`src/rtl/axi_wr_slave_ctrl_if.sv`:
```
// AXI write-channel bundle (AW, W, B) between a bus master and the write sequencer.
// The slave modport is the view used by axi_wr_slave_ctrl.
interface axi_wr_slave_ctrl_if #(
  parameter int AW = 32,
  parameter int DW = 32
);
  logic          awvalid;
  logic [3:0]    awid;
  logic [AW-1:0] awaddr;
  logic [3:0]    awlen;
  logic [2:0]    awsize;
  logic [1:0]    awburst;
  logic          awready;
  logic          wvalid;
  logic [DW-1:0] wdata;
  logic [3:0]    wstrb;
  logic          wlast;
  logic          wready;
  logic          bvalid;
  logic [3:0]    bid;
  logic          bready;

  modport master (
    output awvalid, awid, awaddr, awlen, awsize, awburst,
    output wvalid, wdata, wstrb, wlast, bready,
    input  awready, wready, bvalid, bid
  );

  modport slave (
    input  awvalid, awid, awaddr, awlen, awsize, awburst,
    input  wvalid, wdata, wstrb, wlast, bready,
    output awready, wready, bvalid, bid
  );
endinterface

```
`src/rtl/axi_wr_slave_ctrl.sv`:
```
// Single-outstanding AXI write sequencer: accepts one burst, walks FIXED/INCR/WRAP
// beat addresses onto a word-wide memory write port and returns the B response.
//
// state | meaning
// IDLE  | awready high, waiting for a write request
// DATA  | wready high, one memory write per W handshake
// RESP  | bvalid/bid held until bready
module axi_wr_slave_ctrl #(
  parameter int AW = 32,
  parameter int DW = 32
) (
  input  logic          aclk,
  input  logic          aresetn,
  axi_wr_slave_ctrl_if.slave bus,
  output logic          mem_we,
  output logic [AW-1:0] mem_addr,
  output logic [DW-1:0] mem_wdata,
  output logic [3:0]    mem_be,
  output logic          wlast_err
);

  typedef enum logic [1:0] {IDLE, DATA, RESP} state_t;

  state_t        state_q;
  logic          awready_q;
  logic          wready_q;
  logic          bvalid_q;
  logic [3:0]    bid_q;
  logic [3:0]    id_q;
  logic [3:0]    len_q;
  logic [3:0]    beat_cnt_q;
  logic [1:0]    size_q;
  logic [1:0]    burst_q;
  logic [AW-1:0] addr_q;
  logic [AW-1:0] addr_d;

  logic          w_hs;
  logic          last_beat;
  logic          wrap_ok;
  logic [AW-1:0] incr;
  logic [AW-1:0] base;
  logic [AW-1:0] step_addr;
  logic [AW-1:0] bound_mask;

  assign w_hs      = bus.wvalid & wready_q;
  assign last_beat = (beat_cnt_q == len_q);

  // WRAP only honoured for power-of-two lengths; everything non-FIXED otherwise steps like INCR.
  always_comb begin
    incr       = AW'(1) << size_q;
    base       = addr_q & ~(incr - AW'(1));
    step_addr  = base + incr;
    bound_mask = ((AW'(len_q) + AW'(1)) << size_q) - AW'(1);
    wrap_ok    = (burst_q == 2'd2) &&
                 ((len_q == 4'd1) || (len_q == 4'd3) || (len_q == 4'd7) || (len_q == 4'd15));
    addr_d     = step_addr;
    if (burst_q == 2'd0) begin
      addr_d = addr_q;
    end else if (wrap_ok) begin
      addr_d = (addr_q & ~bound_mask) | (step_addr & bound_mask);
    end
  end

  always_ff @(posedge aclk or negedge aresetn) begin
    if (!aresetn) begin
      state_q    <= IDLE;
      awready_q  <= 1'b0;
      wready_q   <= 1'b0;
      bvalid_q   <= 1'b0;
      bid_q      <= '0;
      id_q       <= '0;
      len_q      <= '0;
      beat_cnt_q <= '0;
      size_q     <= '0;
      burst_q    <= '0;
      addr_q     <= '0;
    end else begin
      case (state_q)
        IDLE: begin
          awready_q <= 1'b1;
          if (bus.awvalid && awready_q) begin
            id_q       <= bus.awid;
            len_q      <= bus.awlen;
            size_q     <= (bus.awsize > 3'd2) ? 2'd2 : bus.awsize[1:0];
            burst_q    <= bus.awburst;
            addr_q     <= bus.awaddr;
            beat_cnt_q <= '0;
            awready_q  <= 1'b0;
            wready_q   <= 1'b1;
            state_q    <= DATA;
          end
        end
        DATA: begin
          if (w_hs) begin
            beat_cnt_q <= beat_cnt_q + 4'd1;
            addr_q     <= addr_d;
            if (last_beat) begin
              wready_q <= 1'b0;
              bvalid_q <= 1'b1;
              bid_q    <= id_q;
              state_q  <= RESP;
            end
          end
        end
        RESP: begin
          if (bvalid_q && bus.bready) begin
            bvalid_q  <= 1'b0;
            awready_q <= 1'b1;
            state_q   <= IDLE;
          end
        end
        default: begin
          state_q   <= IDLE;
          awready_q <= 1'b0;
          wready_q  <= 1'b0;
          bvalid_q  <= 1'b0;
        end
      endcase
    end
  end

  assign bus.awready = awready_q;
  assign bus.wready  = wready_q;
  assign bus.bvalid  = bvalid_q;
  assign bus.bid     = bid_q;

  assign mem_we    = w_hs;
  assign mem_addr  = addr_q;
  assign mem_wdata = bus.wdata;
  assign mem_be    = bus.wstrb;
  // wlast is only checked, never used to end the burst early.
  assign wlast_err = w_hs & (bus.wlast != last_beat);

endmodule

```
`src/flat_wrapper.sv`:
```
// flat-port wrapper written by rule: the top's interface ports become plain ports
module axi_wr_slave_ctrl_flat 
#(
  parameter int AW = 32,
  parameter int DW = 32
)
  (aclk, aresetn, mem_we, mem_addr, mem_wdata, mem_be, wlast_err, bus_awvalid, bus_awid, bus_awaddr, bus_awlen, bus_awsize, bus_awburst, bus_wvalid, bus_wdata, bus_wstrb, bus_wlast, bus_bready, bus_awready, bus_wready, bus_bvalid, bus_bid);
  axi_wr_slave_ctrl_if #(.AW(AW), .DW(DW)) bus_i ();
  input  logic aclk;
  input  logic aresetn;
  output logic mem_we;
  output logic [AW-1:0] mem_addr;
  output logic [DW-1:0] mem_wdata;
  output logic [3:0] mem_be;
  output logic wlast_err;
  input wire logic [$bits(bus_i.awvalid)-1:0] bus_awvalid;
  input wire logic [$bits(bus_i.awid)-1:0] bus_awid;
  input wire logic [$bits(bus_i.awaddr)-1:0] bus_awaddr;
  input wire logic [$bits(bus_i.awlen)-1:0] bus_awlen;
  input wire logic [$bits(bus_i.awsize)-1:0] bus_awsize;
  input wire logic [$bits(bus_i.awburst)-1:0] bus_awburst;
  input wire logic [$bits(bus_i.wvalid)-1:0] bus_wvalid;
  input wire logic [$bits(bus_i.wdata)-1:0] bus_wdata;
  input wire logic [$bits(bus_i.wstrb)-1:0] bus_wstrb;
  input wire logic [$bits(bus_i.wlast)-1:0] bus_wlast;
  input wire logic [$bits(bus_i.bready)-1:0] bus_bready;
  output wire logic [$bits(bus_i.awready)-1:0] bus_awready;
  output wire logic [$bits(bus_i.wready)-1:0] bus_wready;
  output wire logic [$bits(bus_i.bvalid)-1:0] bus_bvalid;
  output wire logic [$bits(bus_i.bid)-1:0] bus_bid;
  assign bus_i.awvalid = bus_awvalid;
  assign bus_i.awid = bus_awid;
  assign bus_i.awaddr = bus_awaddr;
  assign bus_i.awlen = bus_awlen;
  assign bus_i.awsize = bus_awsize;
  assign bus_i.awburst = bus_awburst;
  assign bus_i.wvalid = bus_wvalid;
  assign bus_i.wdata = bus_wdata;
  assign bus_i.wstrb = bus_wstrb;
  assign bus_i.wlast = bus_wlast;
  assign bus_i.bready = bus_bready;
  assign bus_awready = bus_i.awready;
  assign bus_wready = bus_i.wready;
  assign bus_bvalid = bus_i.bvalid;
  assign bus_bid = bus_i.bid;
  axi_wr_slave_ctrl #(.AW(AW), .DW(DW)) u_core (.aclk(aclk), .aresetn(aresetn), .bus(bus_i), .mem_we(mem_we), .mem_addr(mem_addr), .mem_wdata(mem_wdata), .mem_be(mem_be), .wlast_err(wlast_err));
endmodule
```
`config.mk`:
```
export PLATFORM = asap7
export DESIGN_NAME = axi_wr_slave_ctrl_flat
export DESIGN_NICKNAME = d
export VERILOG_FILES = /design/src/rtl/axi_wr_slave_ctrl_if.sv /design/src/rtl/axi_wr_slave_ctrl.sv /design/src/flat_wrapper.sv
export SDC_FILE = /design/constraint.sdc
export NUM_CORES = 1
export LEC_CHECK = 0
export ABC_AREA = 1
export BUFFER_PORTS_ARGS = -buffer_cell BUFx4_ASAP7_75t_R
export CAP_MARGIN = 25
export CORE_UTILIZATION = 35
export CORNER = BC
export CTS_BUF_LIST = BUFx16f_ASAP7_75t_R
export CTS_CLUSTER_DIAMETER = 50
export DETAILED_ROUTE_END_ITERATION = 8
export PLACE_DENSITY = 0.62
export SYNTH_ARGS = -nofsm -noshare
export SYNTH_HDL_FRONTEND = slang
export SYNTH_SLANG_ARGS = --single-unit
```
`constraint.sdc`:
```
# times in ps, capacitances in fF
create_clock -name aclk -period 580 [get_ports aclk]
set_clock_uncertainty 15 [all_clocks]
set_input_delay 87 -clock aclk [delete_from_list [all_inputs] [get_ports aclk]]
set_output_delay 87 -clock aclk [all_outputs]
set_load 2 [all_outputs]
```
After elaboration in Yosys (flattened, before gate mapping)
Index checks and enable logic that the tools add are counted. Widths: inputs -> output; s select.

Flip-flop bits (word level): 57. Output and inout port bits: 77.

Equal/unequal tests: 14. Shifts and indexed selects: 2. Multiplexer cells: 25. $lt $le $gt $ge: 1. Reduce and logical (&&, ||, !) cells: 17. Bitwise logic cells: 11. Add/sub/neg operators: 5.

Operators by type and width (number): $mux 32 (4); $and 32x32->32 (3); $not 32->32 (2); $pmux 32 s2 (1); $sub 32x1->32 const B (2); $add 32x32->32 (1); $or 32x32->32 (1); $shl 1x2->32 const A (1); $shl 32x2->32 (1); $reduce_and 4->1 (4); $mux 2 (5); $pmux 1 s3 (3); $mux 1 (8); $mux 4 (2); $ne 2x1->1 const B (4); $pmux 4 s2 (1); $pmux 2 s3 (1); $reduce_and 3->1 (2); $add 4x1->5 const B (1); $add 4x1->4 const B (1); $eq 2x2->1 const B (2); $eq 4x1->1 const B (1); $eq 4x2->1 const B (1); $eq 4x3->1 const B (1); other kinds (13) (22).

Depth between registers and ports, before layout
Gate-level depths: netlist of the first run.

Depth after elaboration: 11. Gate-level depth with buffers: 12. Depth with buffers taken out: 11.

Least setup slack after synthesis of the first run
OpenSTA, ideal clock, no wires.

Path kind: input port to flip-flop. Start: in bus_awvalid. End: reg u_core.addr_q[10] (netlist: u_core.mem_addr[10]). Data required time: 549.6 ps. Data arrival time: 236.4 ps. Library setup time: 15.4 ps. Slack: 313.3 ps. Stages: 10. Cell sequence: AND2x4 > NAND2x1 > AND2x2 > NOR2x1 > INVx2 > NOR2x2 > INVx3 > BUFx4f > AOI21x1 > AOI22x1.

Word-level cells in the longest chain between the ends: 3.

Ends and longest elaborated chain: start, declared (line flat_wrapper.sv:16) `input wire logic [$bits(bus_i.awvalid)-1:0] bus_awvalid;`; $logic_and 1x1->1 (line axi_wr_slave_ctrl.sv:81) `if (bus.awvalid && awready_q) begin`; $ne 2x1->1 (no source line); $reduce_and 4->1 (no source line); end signal, assigned (line axi_wr_slave_ctrl.sv:86) `addr_q <= bus.awaddr;`; end signal, assigned (line axi_wr_slave_ctrl.sv:96) `addr_q <= addr_d;`; end, declared (line axi_wr_slave_ctrl.sv:34) `logic [AW-1:0] addr_q;`.

Every way passes these cells. A chain may end at the register's enable or synchronous reset.

Final worst setup path of the first run
Start: reg u_core.state_q[1]. End: reg u_core.addr_q[30] (netlist: u_core.mem_addr[30]).

Word-level cells in the longest chain between the ends: 3. Elaborated cells on any way between the ends: 8. Those cells by class: eq/ne: 4; mux: 1; reduce/logical: 3.

Ends and longest elaborated chain: start, declared (line axi_wr_slave_ctrl.sv:24) `state_t state_q;`; start signal, assigned (line axi_wr_slave_ctrl.sv:66) `state_q <= IDLE;`; start signal, assigned (line axi_wr_slave_ctrl.sv:90) `state_q <= DATA;`; start signal, assigned (line axi_wr_slave_ctrl.sv:101) `state_q <= RESP;`; $eq 2x1->1 / $logic_not 2->1 (equally long branches) (line axi_wr_slave_ctrl.sv:78) `case (state_q)`; $ne 2x1->1 (no source line), or another cell as far along; $reduce_and 4->1 (no source line).

Parallel ways exist; a longest one is shown, timed or not.

==> impl_results.md, run 1 <==
- Status: complete, no violations
- Final period util: 67.9%
- Antenna Cells: 0
- Top cells by area, synth: DFFASRHQNx1 32%, OAI21x1 8.8%, AOI21x1 6.9%
- Cell mode on critical path: NOR2x2
- Crit path arrival time: 400 ps
- Static Leak: 52.8 nW
- Synth Flop Type: DFFASRHQNx1
- Final Util: a little over two fifths
- Critical Path RT: 586 ps
- Yosys cell types: 40
- Syn Inst Count: 545
- Crit path kind: register to register
- Clk sinks: 57
- Post-CTS Setup Inserts: 0
- Final Hold Viols: 0
- Part of the power in registers: 29.5%
- Int Pwr: 0.000254 W
- Filler cells: 1016
- CTS tree: done
- Die X-Extent: 15.9 um
- I/O pins: 164
- Setup crit start kind: register
- M4 routed WL: 126 um
- Max cap viols: 0
- CP top delay family: buffers and inverters
- Starting Density: 35.3%
- Die area: 252 um2
- Seq cells post-synth: 57
- Hold Path Class: register to register
- Largest net degree at the start of global routing: 58
- Htree depth: 3
- Clk pwr share: 64.3%
- ANT nets after route: 0
- Final net count: 740
- Vias: 5085
- Detail Placement HPWL: 1190 um
- Fin cells: 759
- CP cell instances: INVx1 -> NOR2x2 -> NAND2x1 -> AND2x2 -> NOR2x1 -> BUFx3 -> INVx2 -> NOR2x2 -> INVx3 -> AOI21x1 -> AOI22x1
- DR iter-0 viols: 93
- Grt ovf: 0
- Resized Gates After CTS: 0
- Number of core rows: 51
- Seq/Total Area, Yosys: 32.1%
- Power consumption: roughly 0.00034 W
- Slowest cell delay on critical path: 50 ps
- Clock Pin Slew Worst Setup and Hold Paths: 8 ps
- Share of layout cells above drive strength 1: 26.2%
- Synthesized area: 67.3 um2
- Final WL: 1510 um
- WP buf/inv: 4
- Max VDD drop: 1.81 mV
- Worst slack, placed: 169 ps
- Latest clock arrival within the worst-skew pair: ~37 ps
- GRT Util Overall: ~7.5%
- P per Cell Area: 4170 nW/um2
- Switching Share: 24.7%
- RSZ-0062 raised after global routing: no
- Combinational power share: 6.2%
- CP Capture Type: register
- Crit path max fanout: 29
- Drc violations: 0
- Switch Pwr: approximately 0.000083 W
- M3 routed WL: 755 um
- Top post-synthesis cells by count: 75 x INVx1, 57 x DFFASRHQNx1, 51 x OAI21x1
- Synth warnings: 1
- Port-buffer cells: between 90 and 100
- Final setup vio count: 0
- Core area: 190 um2
- P&R area growth vs syn: 20.3%
- Vias/cell: roughly 6.7
- Top-area cell type share of the netlist area: around a third
- Post-Route Setup TNS: 0 ps
- Pins over their slew limit: 0
- Ys async rst share: 100%
- Slowest cell on the critical path: INVx2
- Root buffer cell: BUFx16f
- Yosys top cell by area: DFFASRHQNx1
- Slew headroom: 57.8%
- CTS Buf Count: 9
- Hold-fix buffers at CTS: 0
- Clock Path Buffers: 2
- Most common cell in the netlist: INVx1
- Fmax: 2.54 GHz
- Synthesized area per cell: 0.123 um2
- Vias in the first global route: 4937
- Inst Count DP: 744
- First-pass GRT wire length: ~2400 um
- 1st-pass router iterations: 4
- Fin crit period: 394 ps
- PnR worst setup slack: 186 ps
- Routed len/inst: 1.99 um
- M2 WL: around 570 um
- Measured slew at the worst slew-check pin: 135 ps
- Die height: 15.9 um
- Placer Congestion: 0.564
routing by layer:
| metal | GRT usage [%] | part of all wire [%] | up-vias |
|---|---|---|---|
| M1 | - | - | 1919 |
| M2 | 16.2 | 37 | 2756 |
| M3 | 15.6 | 50 | 291 |
| M4 | 2.15 | 8.3 | 109 |
| M5 | 2.45 | 4.2 | 10 |
| M6 | 0.128 | 0.066 | 0 |
| M7 | 0 | 0 | - |
worst reg2reg max path, stage delays in order, from the launching register on:
cell         delay, ps
DFFASRHQNx1         48
INVx1               18
NOR2x2              39
NAND2x1             33
AND2x2              22
NOR2x1               8
BUFx3               37
INVx2               60
NOR2x2              34
INVx3               34
AOI21x1             17
AOI22x1             13
cells by family (layout without fill, tap and decap cells):
kind of cell / Yosys count / in the layout / synth area share, %
AOI/OAI and AO/OA: 170 / 170 / 27.8
xor gates and xnor gates: 11 / 11 / 2.64
buffers and inverters: 137 / 193 / 12.4
DFF: 57 / 57 / 32.1
other: 1 / 57 / 0.0650
and+or+nand+nor: 169 / 169 / 25.0
per-stage QoR:
| stage | hold slack (ps) | instance area, um2 |
|---|---|---|
| floorplan | 22.1 | 69.7 |
| global placement | 23.4 | 77.7 |
| detailed placement | 23.7 | 77.7 |
| CTS | 23.9 | 80.9 |
| global route | 26.5 | 80.9 |
| finish | 24.0 | 80.9 |
layout make-up:
cell class / instances / area, um2 / share of cell area [%]
multi-input cells: 350 / 37.3 / 46.0
flip-flops and latches: 57 / 21.6 / 26.7
repair buffers: 93 / 9.46 / 11.7
inverters: 85 / 3.88 / 4.79
well taps: 102 / 2.97 / 3.68
clock buffers: 9 / 2.89 / 3.57
tie cells: 57 / 2.49 / 3.08
clock inverters: 6 / 0.350 / 0.433
placed cells by master (no fill, tap or decap), types with 6 or more instances in the layout:
cell,Yosys,final
OAI21x1,51,51
AND3x1,30,30
NOR2x1,43,43
AOI21x1,40,40
TIEHIx1,1,57
INVx2,9,13
BUFx16f,0,9
NAND2x1,44,44
NAND3x1,9,9
BUFx4,0,91
INVx1,75,76
DFFASRHQNx1,57,57
AO21x1,45,45
OA21x2,17,17
NOR3x1,6,6
AOI22x1,8,8
AND2x2,16,16
power groups by stage:
stage	registers, W	logic, W	clock network (W)
after floorplan	0.000101	0.0000122	0
after global placement	0.000101	0.0000209	0
after detailed placement	0.000101	0.0000209	0
after CTS	0.0000995	0.0000210	0.000219
after global routing	0.0000994	0.0000220	0.000223
final	0.0000995	0.0000209	0.000217
final timing paths:
path,startpoint,end,slack [ps],cells after the start
setup / recovery,u_core.state_q[1],u_core.mem_addr[30],186,11
hold / removal,u_core.mem_addr[11],u_core.mem_addr[11],24,1
setup reg to reg,u_core.state_q[1],u_core.mem_addr[30],186,11
hold reg to reg,u_core.mem_addr[11],u_core.mem_addr[11],24,1
max in group asynchronous,aresetn,u_core.bus.bid[0],461,1
min in group asynchronous,aresetn,u_core.mem_addr[21],53,1
flip-flops by register name, summed over array words and instances, names as in the netlist:
| register | count |
|---|---|
| u_core.bus.wready | 1 |
| u_core.mem_addr | 32 |
| u_core.beat_cnt_q | 4 |
| u_core.size_q | 2 |
| u_core.state_q | 2 |
| u_core.id_q | 4 |
| u_core.bus.awready | 1 |
| u_core.bus.bvalid | 1 |
| u_core.bus.bid | 4 |
| u_core.len_q | 4 |
| u_core.burst_q | 2 |
Power figures use the tool's default switching activity.
==> run 2, diff against run 1 <==
--- a/config.mk
+++ b/config.mk
@@ -5,7 +5,7 @@
 export SDC_FILE = /design/constraint.sdc
 export NUM_CORES = 1
 export LEC_CHECK = 0
-export ABC_AREA = 1
+export ABC_AREA = 0
 export BUFFER_PORTS_ARGS = -buffer_cell BUFx4_ASAP7_75t_R
 export CAP_MARGIN = 25
 export CORE_UTILIZATION = 35
@@ -13,7 +13,7 @@
 export CTS_BUF_LIST = BUFx16f_ASAP7_75t_R
 export CTS_CLUSTER_DIAMETER = 50
 export DETAILED_ROUTE_END_ITERATION = 8
-export PLACE_DENSITY = 0.62
+export PLACE_DENSITY = 0.63
 export SYNTH_ARGS = -nofsm -noshare
 export SYNTH_HDL_FRONTEND = slang
 export SYNTH_SLANG_ARGS = --single-unit
==> constraint.sdc (replaced) <==
# times in ps, capacitances in fF
create_clock -name aclk -period 385 [get_ports aclk]
set_clock_uncertainty 15 [all_clocks]
set_input_delay 57.75 -clock aclk [delete_from_list [all_inputs] [get_ports aclk]]
set_output_delay 57.75 -clock aclk [all_outputs]
set_load 2 [all_outputs]
==> run 2 against run 1 <==
Register-to-register slack worse by 110 ps. Power grew to 4.5 times the previous value. Critical path depth is 6 lower. Core utilization is 0.20 points higher. Flip-flop and latch count stayed put. Hold slack worse by 2.0 ps. Worst setup slack worse by 110 ps. Critical path type unchanged.
==> impl_results.md, run 2 <==
- Status: complete, no violations
- Switching Share: 38.7%
- Seq cells post-synth: 57
- Final setup vio count: 0
- Max cap viols: 0
- Placer Congestion: 0.582
- Crit path kind: register to register
- CP Capture Type: register
- Yosys top cell by area: DFFASRHQNx1
- Top-area cell type share of the netlist area: 34.5%
- M4 routed WL: 190 um
- Hold-fix buffers at CTS: 0
- M3 routed WL: 772 um
- Die area: 236 um2
- Post-Route Setup TNS: 0 ps
- First-pass GRT wire length: 2440 um
- 1st-pass router iterations: 4
- Register area: 21.6 um2
- Max VDD drop: 4.07 mV
- Switch Pwr: just under 0.0006 W
- Die X-Extent: 15.4 um
- Core area: between 150 and 200 um2
- Port-buffer cells: 91
- Share of layout cells above drive strength 1: 30.6%
- Drc violations: 0
- Synth Flop Type: DFFASRHQNx1
- Post-CTS Setup Inserts: 0
- Leading cell type in the layout, fill and taps excluded: BUFx4
- Clk pwr share: 20.9%
- Detail Placement HPWL: 1170 um
- Ys async rst share: 100%
- Vias: 5151
- RSZ-0062 raised after global routing: no
- Seq/Total Area, Yosys: 34.5%
- Grt ovf: 0
- GRT Util Overall: under 10%
- Syn Inst Count: 496
- Synth warnings: 1
- Worst reg2reg path depth: 5
- Final WL: 1590 um
- Number of core rows: 49
- DR iter-0 viols: 153
- Synthesized area per cell: 0.126 um2
- Slew headroom: between 50% and 60%
- Vias in the first global route: 4668
- Fin crit period: 310 ps
- Most common cell in the netlist: BUFx2
- Part of the power in registers: 31.2%
- Fmax: roughly 3.2 GHz
- R2r endpoint: u_core.mem_addr[29]
- M2 WL: approximately 570 um
- Yosys cell types: 39
- Top post-synthesis cells by count: 72 x BUFx2, 57 x DFFASRHQNx1, 54 x INVx1
- Clock Path Buffers: 2
- Static Leak: 40.2 nW
- Crit path max fanout: 28
- Final net count: 673
- Hold_ws: 22.0 ps
- P per Cell Area: 20300 nW/um2
- PnR worst setup slack: 74.8 ps
- Crit path arrival time: between 300 and 400 ps
- Vias/cell: about 7.5
- Root buffer cell: BUFx16f
- CTS tree: done
- Starting Density: 35.5%
- Resized Gates After CTS: 0
- P&R area growth vs syn: 20.3%
- Pins over their slew limit: 0
- Die height: ~15 um
- ANT nets after route: 0
- Clk sinks: 57
- Critical Path RT: 401 ps
- Synthesized area: 62.6 um2
- Routed len/inst: 2.31 um
- Hold Path Class: input pin to async pin
- Top cells by area, synth: DFFASRHQNx1 34%, BUFx2 8.4%, AO21x1 6.3%
- Clock Pin Slew Worst Setup and Hold Paths: 8 ps
- Int Pwr: 0.000936 W
- Htree depth: 3
- Max reg flops: 32
- FF-to-FF setup slack: 75 ps
- CTS Buf Count: 9
- Worst slack, placed: 74.3 ps
- Final Hold Viols: 0
- Latest clock arrival within the worst-skew pair: 37 ps
- Reg-to-reg critical path startpoint: u_core.state_q[0]
- Most frequent cells in the layout: 91 x BUFx4, 57 x INVx1, 57 x DFFASRHQNx1, 57 x TIEHIx1, 45 x AO21x1
- Filler cells: 906
- I/O pins: 164
- Antenna Cells: 0
- Largest net degree at the start of global routing: a little under 60
- Final Util: 42.7%
- Measured slew at the worst slew-check pin: about 160 ps
- Multi-input gate area in the final layout: 33.0 um2
- Combinational power share: 47.9%
- Setup crit start kind: register
- Final period util: 80.6%
-- run 2: cell count changes after synthesis, sizes merged, moves of 21 or more --
| cell | previous run | this run |
|---|---|---|
| OAI21 | 51 | 12 |
| AOI21 | 40 | 2 |
| OR3 | 1 | 35 |
| NAND2 | 44 | 12 |
| INV | 85 | 54 |
| BUF | 52 | 75 |
| OR4 | 4 | 27 |
| NOR2 | 47 | 26 |
-- run 2: critical path: stages (launching register included) --
cell and delay [ps]:
DFFASRHQNx1 57, INVx1 13, OR4x1 57, AO21x1 81, OR5x1 46, OA211x2 26
-- run 2: final cells by class --
cell class | count | area share [%]
well taps | 98 | 3.79
multi-input cells | 309 | 43.8
repair buffers | 98 | 13.1
tie cells | 57 | 3.31
inverters | 54 | 3.13
clock inverters | 5 | 0.329
clock buffers | 9 | 3.83
flip-flops and latches | 57 | 28.7
-- run 2: kinds of logic after synthesis --
| family | share of synthesized area, % |
|---|---|
| XOR/XNOR | 1.54 |
| AO/OA/AOI/OAI | 25.6 |
| flip-flops | 34.5 |
| other | 0.0698 |
| AND/OR/NAND/NOR | 25.6 |
| buffers and inverters | 12.8 |
-- run 2: power groups by stage --
stage / Sequential [W] / Clock [W] / Combinational [W]
global placement: 0.000477 / 0 / 0.000725
CTS: 0.000476 / 0.000323 / 0.000735
detailed placement: 0.000478 / 0 / 0.000732
finish: 0.000476 / 0.000319 / 0.000732
floorplan: 0.000427 / 0 / 0.000615
global route: 0.000485 / 0.000330 / 0.000765
-- run 2: how the worst max path moves through the flow --
stage | end | start | slack, ps | cells past startpoint
CTS | u_core.mem_addr[19] | u_core.state_q[0] | 81 | 5
global route | u_core.mem_addr[29] | u_core.state_q[0] | 67 | 5
global placement | u_core.mem_addr[29] | bus_awvalid | 76 | 6
finish | u_core.mem_addr[29] | u_core.state_q[0] | 75 | 5
detailed placement | u_core.mem_addr[29] | bus_awvalid | 74 | 6
floorplan | u_core.mem_addr[29] | u_core.mem_addr[5] | 137 | 6
-- run 2: through the flow --
| stage | power (W) | instance area [um2] | std cells |
|---|---|---|---|
| after detailed placement | 0.00121 | 72.2 | 673 |
| after floorplan | 0.00104 | 65.1 | 552 |
| after global routing | 0.00158 | 75.3 | 687 |
| after global placement | 0.00120 | 72.2 | 673 |
| final | 0.00153 | 75.3 | 687 |
| after CTS | 0.00153 | 75.3 | 687 |
-- run 2: metal layers --
layer	up-vias	track usage, %
M4	118	3.68
M6	0	0.0829
M5	4	2.02
M7	-	0
M1	1859	-
M3	378	16.2
M2	2792	18.2
==> run 3, diff against run 2 <==
--- a/config.mk
+++ b/config.mk
@@ -13,7 +13,7 @@
 export CTS_BUF_LIST = BUFx16f_ASAP7_75t_R
 export CTS_CLUSTER_DIAMETER = 50
 export DETAILED_ROUTE_END_ITERATION = 8
-export PLACE_DENSITY = 0.63
+export PLACE_DENSITY = 0.65
 export SYNTH_ARGS = -nofsm -noshare
 export SYNTH_HDL_FRONTEND = slang
 export SYNTH_SLANG_ARGS = --single-unit
==> constraint.sdc (replaced) <==
# times in ps, capacitances in fF
create_clock -name aclk -period 270 [get_ports aclk]
set_clock_uncertainty 15 [all_clocks]
set_input_delay 40.5 -clock aclk [delete_from_list [all_inputs] [get_ports aclk]]
set_output_delay 40.5 -clock aclk [all_outputs]
set_load 2 [all_outputs]
==> run 3 against run 2 <==
Worst setup slack worse by 69 ps. Die area unchanged. Hold slack got worse by 16 ps. Register-to-register slack worse by 52 ps. Combinational power is 63% higher. Flip-flop and latch count unchanged. First-iteration DRC count grew 13%. Critical endpoint is now wlast_err. Largest cell class unchanged. Largest power group unchanged.
==> impl_results.md, run 3 (synthesized netlist as in run 2, its figures left out) <==
- I/O pins: 164
- Hold-fix buffers at CTS: 0
- Most frequent cells in the layout: 91 x BUFx4, 57 x DFFASRHQNx1, 57 x TIEHIx1, 54 x INVx1, 45 x AO21x1
- Crit path arrival time: 209 ps
- Crit path max fanout: 5
- Antenna Cells: 0
- M3 routed WL: about 800 um
- Grt ovf: 0
- Max VDD drop: 6.08 mV
- Fin cells: 718
- Reg-to-reg critical path startpoint: u_core.len_q[1]
- GRT Util Overall: 8.28%
- Vias in the first global route: roughly 4900
- Slew headroom: 62.0%
- PnR worst setup slack: 5.56 ps
- Placer Congestion: 0.577
- Clk sinks: 57
- Share of layout cells above drive strength 1: 34.7%
- Detail Placement HPWL: 1200 um
- Final setup vio count: 0
- Hold_ws: 5.90 ps
- Hold Path Class: input pin to async pin
- M2 WL: 563 um
- Final period util: 97.9%
- Static Leak: roughly 43 nW
- Post-route cell area: 78.2 um2
- Root buffer cell: BUFx16f
- R2r endpoint: u_core.mem_addr[9]
- Measured slew at the worst slew-check pin: ~120 ps
- Clock Path Buffers: 2
- Final WL: between 1500 and 2000 um
- Inst Count DP: 697
- Vias: 5245
- Max reg flops: 32
- Post-Route Setup TNS: 0 ps
- Number of core rows: 49
- M4 routed WL: 173 um
- Fin crit period: 264 ps
- ANT nets after route: 0
- Setup crit start kind: register
- Leading cell type in the layout, fill and taps excluded: BUFx4
- Final Hold Viols: 0
- Starting Density: 35.5%
- 1st-pass router iterations: 4
- Worst slack, placed: 19.9 ps
- Worst reg2reg path depth: 6
- Fmax: 3.78 GHz
- Drc violations: 0
- FF-to-FF setup slack: 23 ps
- CTS Buf Count: 9
- CTS tree: done
- Core area: 176 um2
- Die area: 236 um2
- CP Capture Type: output port
- DR iter-0 viols: 173
- Critical Path RT: 215 ps
- Placed Area: around 74 um2
- Largest net degree at the start of global routing: between 50 and 60
- CP Launch Point: u_core.beat_cnt_q[1]
- Pins over their slew limit: 0
- Status: complete, no violations
- Max cap viols: 0
- Crit path kind: register to output port
- Die X-Extent: roughly 15 um
- Routed len/inst: 2.18 um
- P&R area growth vs syn: 24.8%
- Filler cells: 900
- Final net count: between 700 and 800
- Vias/cell: 7.31
- P per Cell Area: 29200 nW/um2
- Htree depth: 3
- Port-buffer cells: just over 90
- Die height: between 15 and 20 um
- Clock Pin Slew Worst Setup and Hold Paths: 8 ps
- RSZ-0062 raised after global routing: no
- Latest clock arrival within the worst-skew pair: 38 ps
- First-pass GRT wire length: 2430 um
[run 3: changes by cell type in the layout (fill, tap and decap cells not counted), sizes merged]
cell,change
INV,+2
BUF,+29
[run 3: per-layer routing]
metal | vias to the layer above | global-route usage [%] | share of wire [%]
M1 | 1919 | - | -
M2 | 2845 | 17.9 | 36
M3 | 356 | 16.7 | 50
M4 | 115 | 3.20 | 11
M5 | 10 | 2.44 | 3.3
M6 | 0 | 0.166 | 0.064
M7 | - | 0 | 0
[run 3: worst max path at each step]
stage / endpoint / slack (ps) / cells past startpoint
floorplan: u_core.mem_addr[29] / 22 / 6
global placement: u_core.mem_addr[9] / 25 / 5
detailed placement: u_core.mem_addr[9] / 20 / 5
CTS: wlast_err / 1 / 6
global route: wlast_err / 0.5 / 5
finish: wlast_err / 6 / 5
[run 3: report_power, final]
group	total, W	internal, W	switching [W]
Sequential	0.000620	0.000485	0.000135
Clock	0.000476	0.000312	0.000164
Combinational	0.00119	0.000611	0.000577
[run 3: timing repair]
| item | CTS | global route |
|---|---|---|
| resized for setup | 1 | 0 |
| setup endpoints to repair | 1 | 1 |
| setup buffers | 3 | 2 |
[run 3: worst max-delay path, cell delays in order, from the launching register on]
cell         delay [ps]
DFFASRHQNx1          55
XNOR2x2              27
AND4x2               30
XOR2x2               27
AND2x2               14
BUFx4                18
[run 3: through the flow]
stage | util, % | power, W
after floorplan | - | 0.00149
after global placement | 42.1 | 0.00177
after detailed placement | 42.1 | 0.00179
after CTS | 44.2 | 0.00228
after global routing | 44.3 | 0.00236
final | 44.3 | 0.00228
[run 3: layout make-up]
class	instances	area, um2	area share (%)
inverter	54	2.36	3.02
tap	98	2.86	3.66
sequential	57	21.6	27.6
clock buffer	9	2.89	3.69
clock inverter	7	0.467	0.597
timing repair buffer	127	12.5	16.0
tie	57	2.49	3.19
multi-input combinational	309	33.0	42.2
